<file path="config.mk">
export PLATFORM = ihp-sg13g2
export DESIGN_NAME = instruction_fetch_unit
export DESIGN_NICKNAME = d
export VERILOG_FILES = /design/src/rtl/instruction_fetch_unit.sv
export SDC_FILE = /design/constraint.sdc
export NUM_CORES = 1
export LEC_CHECK = 0
export ABC_AREA = 0
export BUFFER_PORTS_ARGS = -buffer_cell sg13g2_buf_2
export CAP_MARGIN = 15
export CELL_PAD_IN_SITES_DETAIL_PLACEMENT = 0
export CELL_PAD_IN_SITES_GLOBAL_PLACEMENT = 2
export CORE_AREA = 18 18 158 161
export DETAILED_ROUTE_END_ITERATION = 16
export DIE_AREA = 0 0 176 179
export GPL_TIMING_DRIVEN = 1
export PLACE_DENSITY_LB_ADDON = 0.25
export RECOVER_POWER = 100
export REMOVE_ABC_BUFFERS = 1
export SETUP_SLACK_MARGIN = 0.5
export SLEW_MARGIN = 10
export SYNTH_ARGS = -nofsm -noshare
export SYNTH_HDL_FRONTEND = slang
export SYNTH_SLANG_ARGS = --single-unit
</file>
<file path="constraint.sdc">
create_clock -name clk -period 2.4 [get_ports clk]
set_input_delay 0.24 -clock clk [delete_from_list [all_inputs] [get_ports clk]]
set_output_delay 0.24 -clock clk [all_outputs]
set_load 0.05 [all_outputs]
</file>
<file path="src/rtl/instruction_fetch_unit.sv">
// Multicycle instruction fetch sequencer: issues one memory read per accepted
// fetch_start and delivers the word to the instruction register or reports a fault.
module instruction_fetch_unit #(
  parameter int unsigned TIMEOUT_CYCLES = 16
) (
  input  logic        clk,
  input  logic        rst,
  input  logic        fetch_start,
  input  logic [31:0] pc_in,
  input  logic        abort,
  output logic        mem_req,
  output logic [31:0] mem_addr,
  input  logic        mem_ready,
  input  logic        mem_rvalid,
  input  logic [31:0] mem_rdata,
  input  logic        mem_err,
  output logic [31:0] instr_data,
  output logic        ir_write,
  output logic [31:0] old_pc,
  output logic        fetch_done,
  output logic        fetch_fault,
  output logic [1:0]  fault_cause,
  output logic        busy
);

  typedef enum logic [2:0] {
    S_IDLE,
    S_REQ,
    S_WAIT,
    S_DRAIN,
    S_DONE,
    S_FAULT
  } state_t;

  localparam logic [7:0] CNT_LAST = 8'(TIMEOUT_CYCLES - 1);

  state_t     state;
  state_t     state_nxt;
  logic [7:0] cnt;
  logic       accept;
  logic       timed_out;
  logic       misaligned;

  assign accept     = (state == S_IDLE) && fetch_start && !abort;
  assign misaligned = (pc_in[1:0] != 2'b00);
  // cnt holds (cycle number - 1) while in REQ/WAIT/DRAIN
  assign timed_out  = (cnt >= CNT_LAST);

  always_ff @(posedge clk or posedge rst) begin
    if (rst) state <= S_IDLE;
    else     state <= state_nxt;
  end

  always_comb begin
    state_nxt = state;
    unique case (state)
      S_IDLE:  if (accept) state_nxt = misaligned ? S_FAULT : S_REQ;
      S_REQ: begin
        if (mem_ready)      state_nxt = abort ? S_DRAIN : S_WAIT;
        else if (abort)     state_nxt = S_IDLE;
        else if (timed_out) state_nxt = S_FAULT;
      end
      S_WAIT: begin
        if (mem_rvalid) begin
          if (abort)        state_nxt = S_IDLE;
          else if (mem_err) state_nxt = S_FAULT;
          else              state_nxt = S_DONE;
        end
        else if (abort)     state_nxt = S_DRAIN;
        else if (timed_out) state_nxt = S_FAULT;
      end
      S_DRAIN: if (mem_rvalid || timed_out) state_nxt = S_IDLE;
      S_DONE:  state_nxt = S_IDLE;
      S_FAULT: state_nxt = S_IDLE;
      default: state_nxt = S_IDLE;
    endcase
  end

  always_comb begin
    mem_req     = (state == S_REQ);
    ir_write    = (state == S_DONE);
    fetch_done  = (state == S_DONE);
    fetch_fault = (state == S_FAULT);
    busy        = (state != S_IDLE);
  end

  always_ff @(posedge clk or posedge rst) begin
    if (rst) begin
      mem_addr    <= '0;
      old_pc      <= '0;
      instr_data  <= '0;
      fault_cause <= '0;
      cnt         <= '0;
    end
    else begin
      if (accept) begin
        old_pc      <= pc_in;
        mem_addr    <= pc_in;
        cnt         <= '0;
        fault_cause <= misaligned ? 2'b01 : 2'b00;
      end
      else if ((state == S_REQ || state == S_WAIT || state == S_DRAIN) && cnt != '1) begin
        cnt <= cnt + 8'd1;
      end

      if (state == S_WAIT && mem_rvalid && !abort && !mem_err)
        instr_data <= mem_rdata;

      // From REQ/WAIT a fault is a bus error only when a response is present
      if (state_nxt == S_FAULT && state != S_IDLE)
        fault_cause <= (state == S_WAIT && mem_rvalid) ? 2'b10 : 2'b11;
    end
  end

endmodule

</file>
==> flow_summary.toml, run 1 <==
[run_status]
status = "finished, violations left"
failed_checks = "fanout limit"

[layout]
n_fill_cell = 1223
area_growth_syn_to_layout_pct = 33.7
multiInputGateArea_mm2 = 0.00185
layout_common_cells = "buf_1 (127), dfrbpq_1 (77), buf_2 (70)"
diodes = 0
mostFrequentLayoutCell = "buf_1"
drive_above_1_share_pct = 20.3
postLayoutCellArea_mm2 = 0.00797
regArea_mm2 = 0.00377
nNetsFinal = 504

[place]
place_hpwl_mm = 10.8
dpl-instance-area_mm2 = 0.00739
gp_congestion = 0.516
pre_cts_ws_ps = 862
portBuffers = 173

[global_route]
grt-busiest-layer = "Metal2"
grt_max_degree = 17
use_metal2_pct = 14.6
grt_util_all_layers_pct = 5.55
grt_pass1_wl_mm = 19.1
grt_pass1_vias = 2545
grt_antenna_before_repair = 0
gr-total-overflow = 0
metal3_usage_pct = 8.36
use_metal4_pct = 0

[setup_path]
crit_path_end_kind = "register"
critPathKind = "register to register"
critPathArrivalTime_ps = 1700
worstPathRequired_ps = 2570
r2r_start = "state[0]"
setup.worst_path.start = "state[0]"
crit_fanout = 8
critPathLaunchType = "register"

[synth]
ys_seq_elements = 77
ys_warn_count = 1
avgSynthCellArea_um2 = 23.0
seq_area_frac_synth_pct = 63.3
yosysUniqueCellTypes = 24
syn-cell-area_mm2 = 0.00596
synth_cells = 259

[timing]
drv_fanout = 1
slew_viol_final = 0
skew_ps = 2.05
tightestPinTransition_ps = 321
hold_viol_final = 0
timing.final.ws_setup_ps = 865
fmax_mhz = 651
finalSetupTns_ps = 0
fin_crit_ps = 1540
rsz0062_at_grt = "no"
period_share_pct = 64.0
maxSlewHeadroom_pct = 87.2
setup_viol = 0

[cts]
clock-sinks = 77
clk_pin_slew_ps = 30
root_buffer = "buf_8"
cts_tree = "done"
htreeDepth = 4
holdBufCountCts = 0
cts-buffers-inserted = 17
clockBufferDepth = 2
clkLatencyLatePin_ps = 290
postCtsSetupRepairBufs = 0
ctsResizeCount = 0

[floorplanning]
fp-row-count = 37
io_pins = 174
n_tap_cell = 0
core_area_mm2 = 0.0195
dieWidth_um = 176
die_area_mm2 = 0.0315
die_h_um = 179
initial_core_util_pct = 30.5

[min_path]
min_from = "mem_ready"
hp-class = "primary input to register"

[route]
dr.pass1.iters = 4
antenna_left = 0
routed_wl_mm = 13.0
post_drt_wl_per_cell_um = 30.0
drtIter0Drc = 75
vias = 2274
drt-vias-per-instance = 5.24
drc = 0

[power_and_ir_drop]
p_leak_nw = 774
vdd_drop_max_v = 0.0106
cellPowerDensity_mw_per_mm2 = 783

[job]
maxCapViolations = 0
## state kept, by name, summed over array words and instances, names as in the netlist
signal / count
cnt: 8
old_pc: 32
instr_data: 32
state: 3
fault_cause: 2
## cell usage after synthesis
master / number / share of area (%)
dfrbpq_1: 77 / 63
mux2_1: 64 / 19
and2_1: 4 / 0.61
or3_1: 1 / 0.21
and3_1: 2 / 0.43
nor4_1: 3 / 0.55
nand3_1: 5 / 0.76
nand4_1: 6 / 1.1
buf_2: 6 / 0.91
inv_1: 5 / 0.46
nor2b_1: 5 / 0.76
o21ai_1: 6 / 0.91
or2_1: 3 / 0.46
xor2_1: 2 / 0.49
a221oi_1: 2 / 0.49
or2_2: 1 / 0.18
buf_1: 36 / 4.4
a21oi_1: 3 / 0.46
xnor2_1: 3 / 0.73
nand2b_1: 4 / 0.61
nand2_1: 8 / 0.97
nand3b_1: 1 / 0.21
and4_1: 1 / 0.24
nor2_1: 11 / 1.3
## path summary, 6_finish.rpt
kind,end,slack [ps],depth (start not counted)
setup / recovery,instr_data[30],860,5
hold / removal,state[1],140,3
setup reg to reg,instr_data[30],860,5
hold reg to reg,cnt[3],290,2
max in group asynchronous,instr_data[26],1430,5
min in group asynchronous,instr_data[30],290,2
## logic make-up after synthesis
kind of cell           count (synthesis)  synth area share [%]
multiplexers                          64                  19.5
AND/OR/NAND/NOR                       55                  8.43
buffers and inverters                 47                  5.75
flip-flops                            77                  63.3
XOR/XNOR                               5                  1.22
AO/OA/AOI/OAI                         11                  1.86
## power breakdown
part,total [W],switching [W],internal [W]
combinational,0.00219,0.00161,0.000578
clock,0.00142,0.000418,0.000999
sequential,0.00263,0.000205,0.00243
## critical path, cell delays in order (launching register included)
cell	delay [ps]
dfrbpq_1	220
nor2_1	210
nand4_1	350
buf_1	250
buf_1	200
mux2_1	170
## metrics by stage
stage | std cells | total power [W] | hold WS [ps] | util, %
floorplan | 217 | 0.00432 | 265 | -
global placement | 414 | 0.00506 | 280 | 37.8
detailed placement | 414 | 0.00506 | 288 | 37.8
CTS | 434 | 0.00649 | 123 | 41.8
global route | 434 | 0.00649 | 119 | 40.8
finish | 434 | 0.00624 | 136 | 40.8
## routing by layer
layer	wire (um)	share of wire [%]
Metal5	0	0
Metal4	0	0
Metal3	5430	42
Metal2	7600	58
## layout make-up
class,instances,area share [%]
flip-flops and latches,77,47.3
multi-input cells,135,23.2
repair buffers,197,19.5
clock buffers,17,9.40
inverters,5,0.342
clock inverters,3,0.205
Note: power is estimated with default switching activity, not from simulation.
==> run 2: changes to the inputs <==
CORE_AREA = 18 18 165 168   (was 18 18 158 161)
DIE_AREA = 0 0 183 186   (was 0 0 176 179)
clock period = 1.2 ns   (was 2.4 ns; I/O delays follow)
==> run 2 against run 1 <==
Net effect:
- setup slack lost 770 ps
- combinational power grew to 2.9 times the previous value
- register-to-register slack lost 770 ps
- sequential cell count is the same
- first-iteration DRC count grew 79%
- hold slack lost 110 ps
- non-clock buffer count grew 130
- critical path depth is the same
- sequential power grew 110%
- count of clock-buffer cells in the layout is the same
- critical path type unchanged
- largest power group is now combinational cells
- the flow still finishes with violations (fanout limit)
==> flow_summary.toml, run 2 (synthesis results as in run 1) <==
[cts]
htreeDepth = 4
cts_tree = "done"
clk_pin_slew_ps = 30
root_buffer = "buf_8"
cts-buffers-inserted = 17
clockBufferDepth = 2
clock-sinks = 77
clkLatencyLatePin_ps = 290

[floorplanning]
die_area_mm2 = 0.0340
die_h_um = 186
initial_core_util_pct = 27.6
io_pins = 174
n_tap_cell = 0
fp-row-count = 39
core_area_mm2 = 0.0216
dieWidth_um = 183

[timing]
maxSlewHeadroom_pct = 90.2
drv_fanout = 1
hold_viol_final = 0
finalSetupTns_ps = 0
fmax_mhz = 902
period_share_pct = 92.4
fin_crit_ps = 1110
holdWs_ps = 21.1
setup_viol = 0
rsz0062_at_grt = "yes"
tightestPinTransition_ps = 246
slew_viol_final = 0
skew_ps = 3.90

[route]
post_drt_wl_per_cell_um = 28.3
wl_metal4_um = 228
dr.pass1.iters = 4
wl_metal2_mm = 9.28
drc = 0
wl_metal3_mm = 6.47
drt-vias-per-instance = 5.05
routed_wl_mm = 16.0
vias = 2846
antenna_left = 0
drtIter0Drc = 134

[setup_path]
critPathLaunchType = "register"
setup.worst_path.start = "cnt[3]"
worst-r2r-cell-count = 5
cpMostUsedCell = "nand4_1"
cp_slowest_cell = "a221oi_1"
critPathArrivalTime_ps = 1260
crit_chain = "nand4_1, and2_2, a221oi_1, or3_1, nand4_1"
critPathKind = "register to register"
crit_fanout = 3
r2r_start = "cnt[3]"
crit_path_end_kind = "register"
worstPathRequired_ps = 1350
crit_path_max_incr_delay_ps = 210

[global_route]
grt_pass1_wl_mm = 22.5
gr-total-overflow = 0
grt_pass1_vias = 3038
grt_max_degree = 17
grt_util_all_layers_pct = 6.05
grt_antenna_before_repair = 0

[power_and_ir_drop]
p_leak_nw = 796
pwr-share-clk_pct = 19.6
swShare_pct = 34.0
switching_power_w = 0.00498
power.internal_w = 0.00965
p_comb_share_pct = 43.2
p_total_w = 0.0146
vdd_drop_max_v = 0.0342
cellPowerDensity_mw_per_mm2 = 1400
seq_power_share_pct = 37.2

[layout]
mostFrequentLayoutCell = "buf_1"
nNetsFinal = 634
area_growth_syn_to_layout_pct = 75.5
layout_common_cells = "buf_1 (168), buf_2 (77), mux2_1 (64)"
drive_above_1_share_pct = 37.6
utilization_pct = 48.5
n_fill_cell = 1252
largest_registers = "instr_data (32), old_pc (32), cnt (8)"
diodes = 0
postLayoutCellArea_mm2 = 0.0105

[run_status]
failed_checks = "fanout limit"
status = "finished, violations left"

[min_path]
hp-class = "primary input to register"
min_from = "pc_in[10]"
hold-path-cell-count = 2

[place]
place_hpwl_mm = 11.0
gp_congestion = 0.525
dpl-instance-area_mm2 = 0.00755
portBuffers = 173

[job]
maxCapViolations = 0
run 2: cell types whose count changed in the layout (fill, tap and decap cells not counted), moves of 4 or more:
| cell | delta |
|---|---|
| buf_1 | +41 |
| buf_2 | +7 |
| and2_1 | -4 |
| nor2_2 | +4 |
| dfrbpq_1 | -40 |
| buf_16 | +10 |
| nor2_1 | -4 |
| dfrbpq_2 | +40 |
| dlygate4sd3_1 | +23 |
| buf_8 | +49 |
| and2_2 | +4 |
run 2: through the flow:
stage	instances	setup slack [ps]
3_5_place_dp	428	-22.2
5_1_grt	564	-66.5
3_3_place_gp	428	24.7
4_1_cts	518	97.4
2_1_floorplan	217	-1000
6_report	564	91.1
run 2: worst max-delay path, delay by kind of cell, from the launching register on:
family	cells	cell delay [ps]
and+or+nand+nor	4	570
AOI/OAI and AO/OA	1	210
DFF	1	190
run 2: path summary, 6_finish.rpt:
path | end | slack [ps]
setup / recovery | fault_cause[0] | 90
hold / removal | old_pc[10] | 20
setup reg to reg | fault_cause[0] | 90
hold reg to reg | cnt[3] | 300
max in group asynchronous | old_pc[1] | 530
min in group asynchronous | old_pc[22] | 80
run 2: final cells by class:
cell class                 instances  area [um^2]  area share (%)
clock buffer                      17          749            7.16
multi-input combinational        135         1920            18.4
timing repair buffer             327         3900            37.3
inverter                           5         29.0           0.277
sequential                        77         3840            36.7
clock inverter                     3         16.3           0.156
run 2: power groups by stage:
stage          clock network (W)  registers (W)  logic (W)
2_1_floorplan                  0        0.00763    0.00101
3_3_place_gp                   0        0.00531    0.00486
3_5_place_dp                   0        0.00532    0.00485
5_1_grt                  0.00303        0.00555    0.00661
4_1_cts                  0.00292        0.00575    0.00743
6_report                 0.00287        0.00544    0.00632
run 2: layer usage:
layer | GRT usage [%] | share of wire (%) | up-vias
Metal1 | - | - | 1535
Metal2 | 16.0 | 58 | 1274
Metal3 | 9.06 | 40 | 37
Metal4 | 0 | 1.4 | 0
Metal5 | 0 | 0 | -
run 2: repair_timing:
action	4_1_cts	5_1_grt
resized for setup	327	24
setup endpoints to repair	180	180
pin swaps	11	14
hold buffers	7	16
hold endpoints to repair	7	16
setup buffers	63	30
==> run 3: changes to the inputs <==
CORE_AREA = 18 18 143 195   (was 18 18 165 168)
DIE_AREA = 0 0 161 213   (was 0 0 183 186)
HOLD_SLACK_MARGIN = 0.1   (was unset)
==> run 3 against run 2 <==
Net effect:
- the flow still finishes with violations (fanout limit)
- clock skew grew 1.2 ps
- cell count grew 4.6%
- via count grew 4.1%
- utilization grew 0.87 points
- sequential power is essentially flat
- power shrank 1.3%
- hold slack gained 80 ps
- register-to-register slack is essentially flat
- cell area grew 2.0%
==> flow_summary.toml, run 3 (synthesis results as in run 1) <==
[route]
dr.pass1.iters = 4
vias = 2963
drc = 0
post_drt_wl_per_cell_um = 29.5
antenna_left = 0
drt-vias-per-instance = 5.02
routed_wl_mm = 17.4
drtIter0Drc = 88

[setup_path]
critPathKind = "register to register"
crit_fanout = 7
r2r_start = "state[2]"
crit_chain = "buf_4, nor2_1, nand3_1, buf_1, buf_8, buf_8, mux2_1"
cpMostUsedCell = "buf_8"
setup.worst_path.start = "state[2]"
crit_path_end_kind = "register"
r2r_slack_ps = 90
critPathLaunchType = "register"
worstPathRequired_ps = 1370
worst-r2r-cell-count = 7
reg2reg_to = "old_pc[4]"
critPathArrivalTime_ps = 1290
crit_path_max_incr_delay_ps = 200
worstSetupEndpoint = "old_pc[4]"
cp_slowest_cell = "dfrbpq_2"

[layout]
nNetsFinal = 660
layout_common_cells = "buf_1 (165), buf_2 (74), dlygate4sd3_1 (67)"
largest_registers = "instr_data (32), old_pc (32), cnt (8)"
n_fill_cell = 1201
postLayoutCellArea_mm2 = 0.0107
mostFrequentLayoutCell = "buf_1"
area_growth_syn_to_layout_pct = 78.9
utilization_pct = 49.4
diodes = 0
drive_above_1_share_pct = 31.7

[timing]
hold_viol_final = 0
setup_viol = 0
rsz0062_at_grt = "yes"
period_share_pct = 92.8
tightestPinTransition_ps = 257
drv_fanout = 1
finalSetupTns_ps = 0
fin_crit_ps = 1110
fmax_mhz = 898
slew_viol_final = 0
maxSlewHeadroom_pct = 89.8
holdWs_ps = 101
skew_ps = 5.15

[cts]
root_buffer = "buf_8"
clk_pin_slew_ps = 30
clkLatencyLatePin_ps = 290
clock-sinks = 77
cts_tree = "done"
clockBufferDepth = 2
cts-buffers-inserted = 17
htreeDepth = 4

[min_path]
min_from = "pc_in[1]"
hp-class = "primary input to register"
hold-path-cell-count = 3

[job]
maxCapViolations = 0

[global_route]
grt_antenna_before_repair = 0
grt_util_all_layers_pct = 6.83
gr-total-overflow = 0
grt_max_degree = 17
grt_pass1_wl_mm = 25.2
grt_pass1_vias = 3274

[place]
gp_congestion = 0.558
place_hpwl_mm = 12.0
dpl-instance-area_mm2 = 0.00764
portBuffers = 173

[floorplanning]
die_h_um = 213
core_area_mm2 = 0.0216
io_pins = 174
die_area_mm2 = 0.0343
n_tap_cell = 0
fp-row-count = 46
dieWidth_um = 161
initial_core_util_pct = 27.6

[power_and_ir_drop]
cellPowerDensity_mw_per_mm2 = 1350
p_total_w = 0.0144
vdd_drop_max_v = 0.0233
p_leak_nw = 794

[run_status]
status = "finished, violations left"
failed_checks = "fanout limit"
## run 3: critical path: cells and delay by family, from the launching register on
kind	cells	cell delay (ps)
multiplexers	1	140
flip-flops	1	200
AND/OR/NAND/NOR	2	210
buffers and inverters	4	440
## run 3: power by group
part           switching, W  internal, W
clock              0.000845      0.00200
sequential         0.000533      0.00494
combinational       0.00361      0.00251
total               0.00499      0.00945
## run 3: area by class of cell
| cell class | count | area [um^2] | share of cell area (%) |
|---|---|---|---|
| clock buffer | 17 | 749 | 7.02 |
| clock inverter | 3 | 16.3 | 0.153 |
| inverter | 5 | 29.0 | 0.272 |
| multi-input combinational | 135 | 1890 | 17.7 |
| sequential | 77 | 3840 | 36.0 |
| timing repair buffer | 353 | 4140 | 38.8 |
## run 3: per-stage QoR
stage / instances / setup slack [ps]
detailed placement: 434 / 41.0
floorplan: 217 / -1000
global placement: 434 / 83.5
CTS: 574 / 115
finish: 590 / 86.1
global route: 590 / 25.0
## run 3: worst min-delay path by stage
stage / slack, ps / end
floorplan: 220 / state[1]
global placement: 290 / cnt[3]
detailed placement: 290 / cnt[3]
CTS: 120 / state[2]
global route: 110 / state[2]
finish: 100 / state[2]
## run 3: timing repair
| action | CTS | global route |
|---|---|---|
| endpoints found under the hold margin | 65 | 0 |
| setup buffers | 53 | 16 |
| gates resized for setup | 320 | 6 |
| cloned | 0 | 0 |
| pin swaps | 15 | 7 |
| hold buffers | 67 | 0 |
| endpoints found under the setup margin | 180 | 180 |
## run 3: per-layer routing
metal | wire length, um | global-route usage, % | part of all wire (%)
Metal2 | 9950 | 18.2 | 57
Metal3 | 7270 | 10.0 | 42
Metal4 | 183 | 0.160 | 1.1
Metal5 | 14 | 0 | 0.080
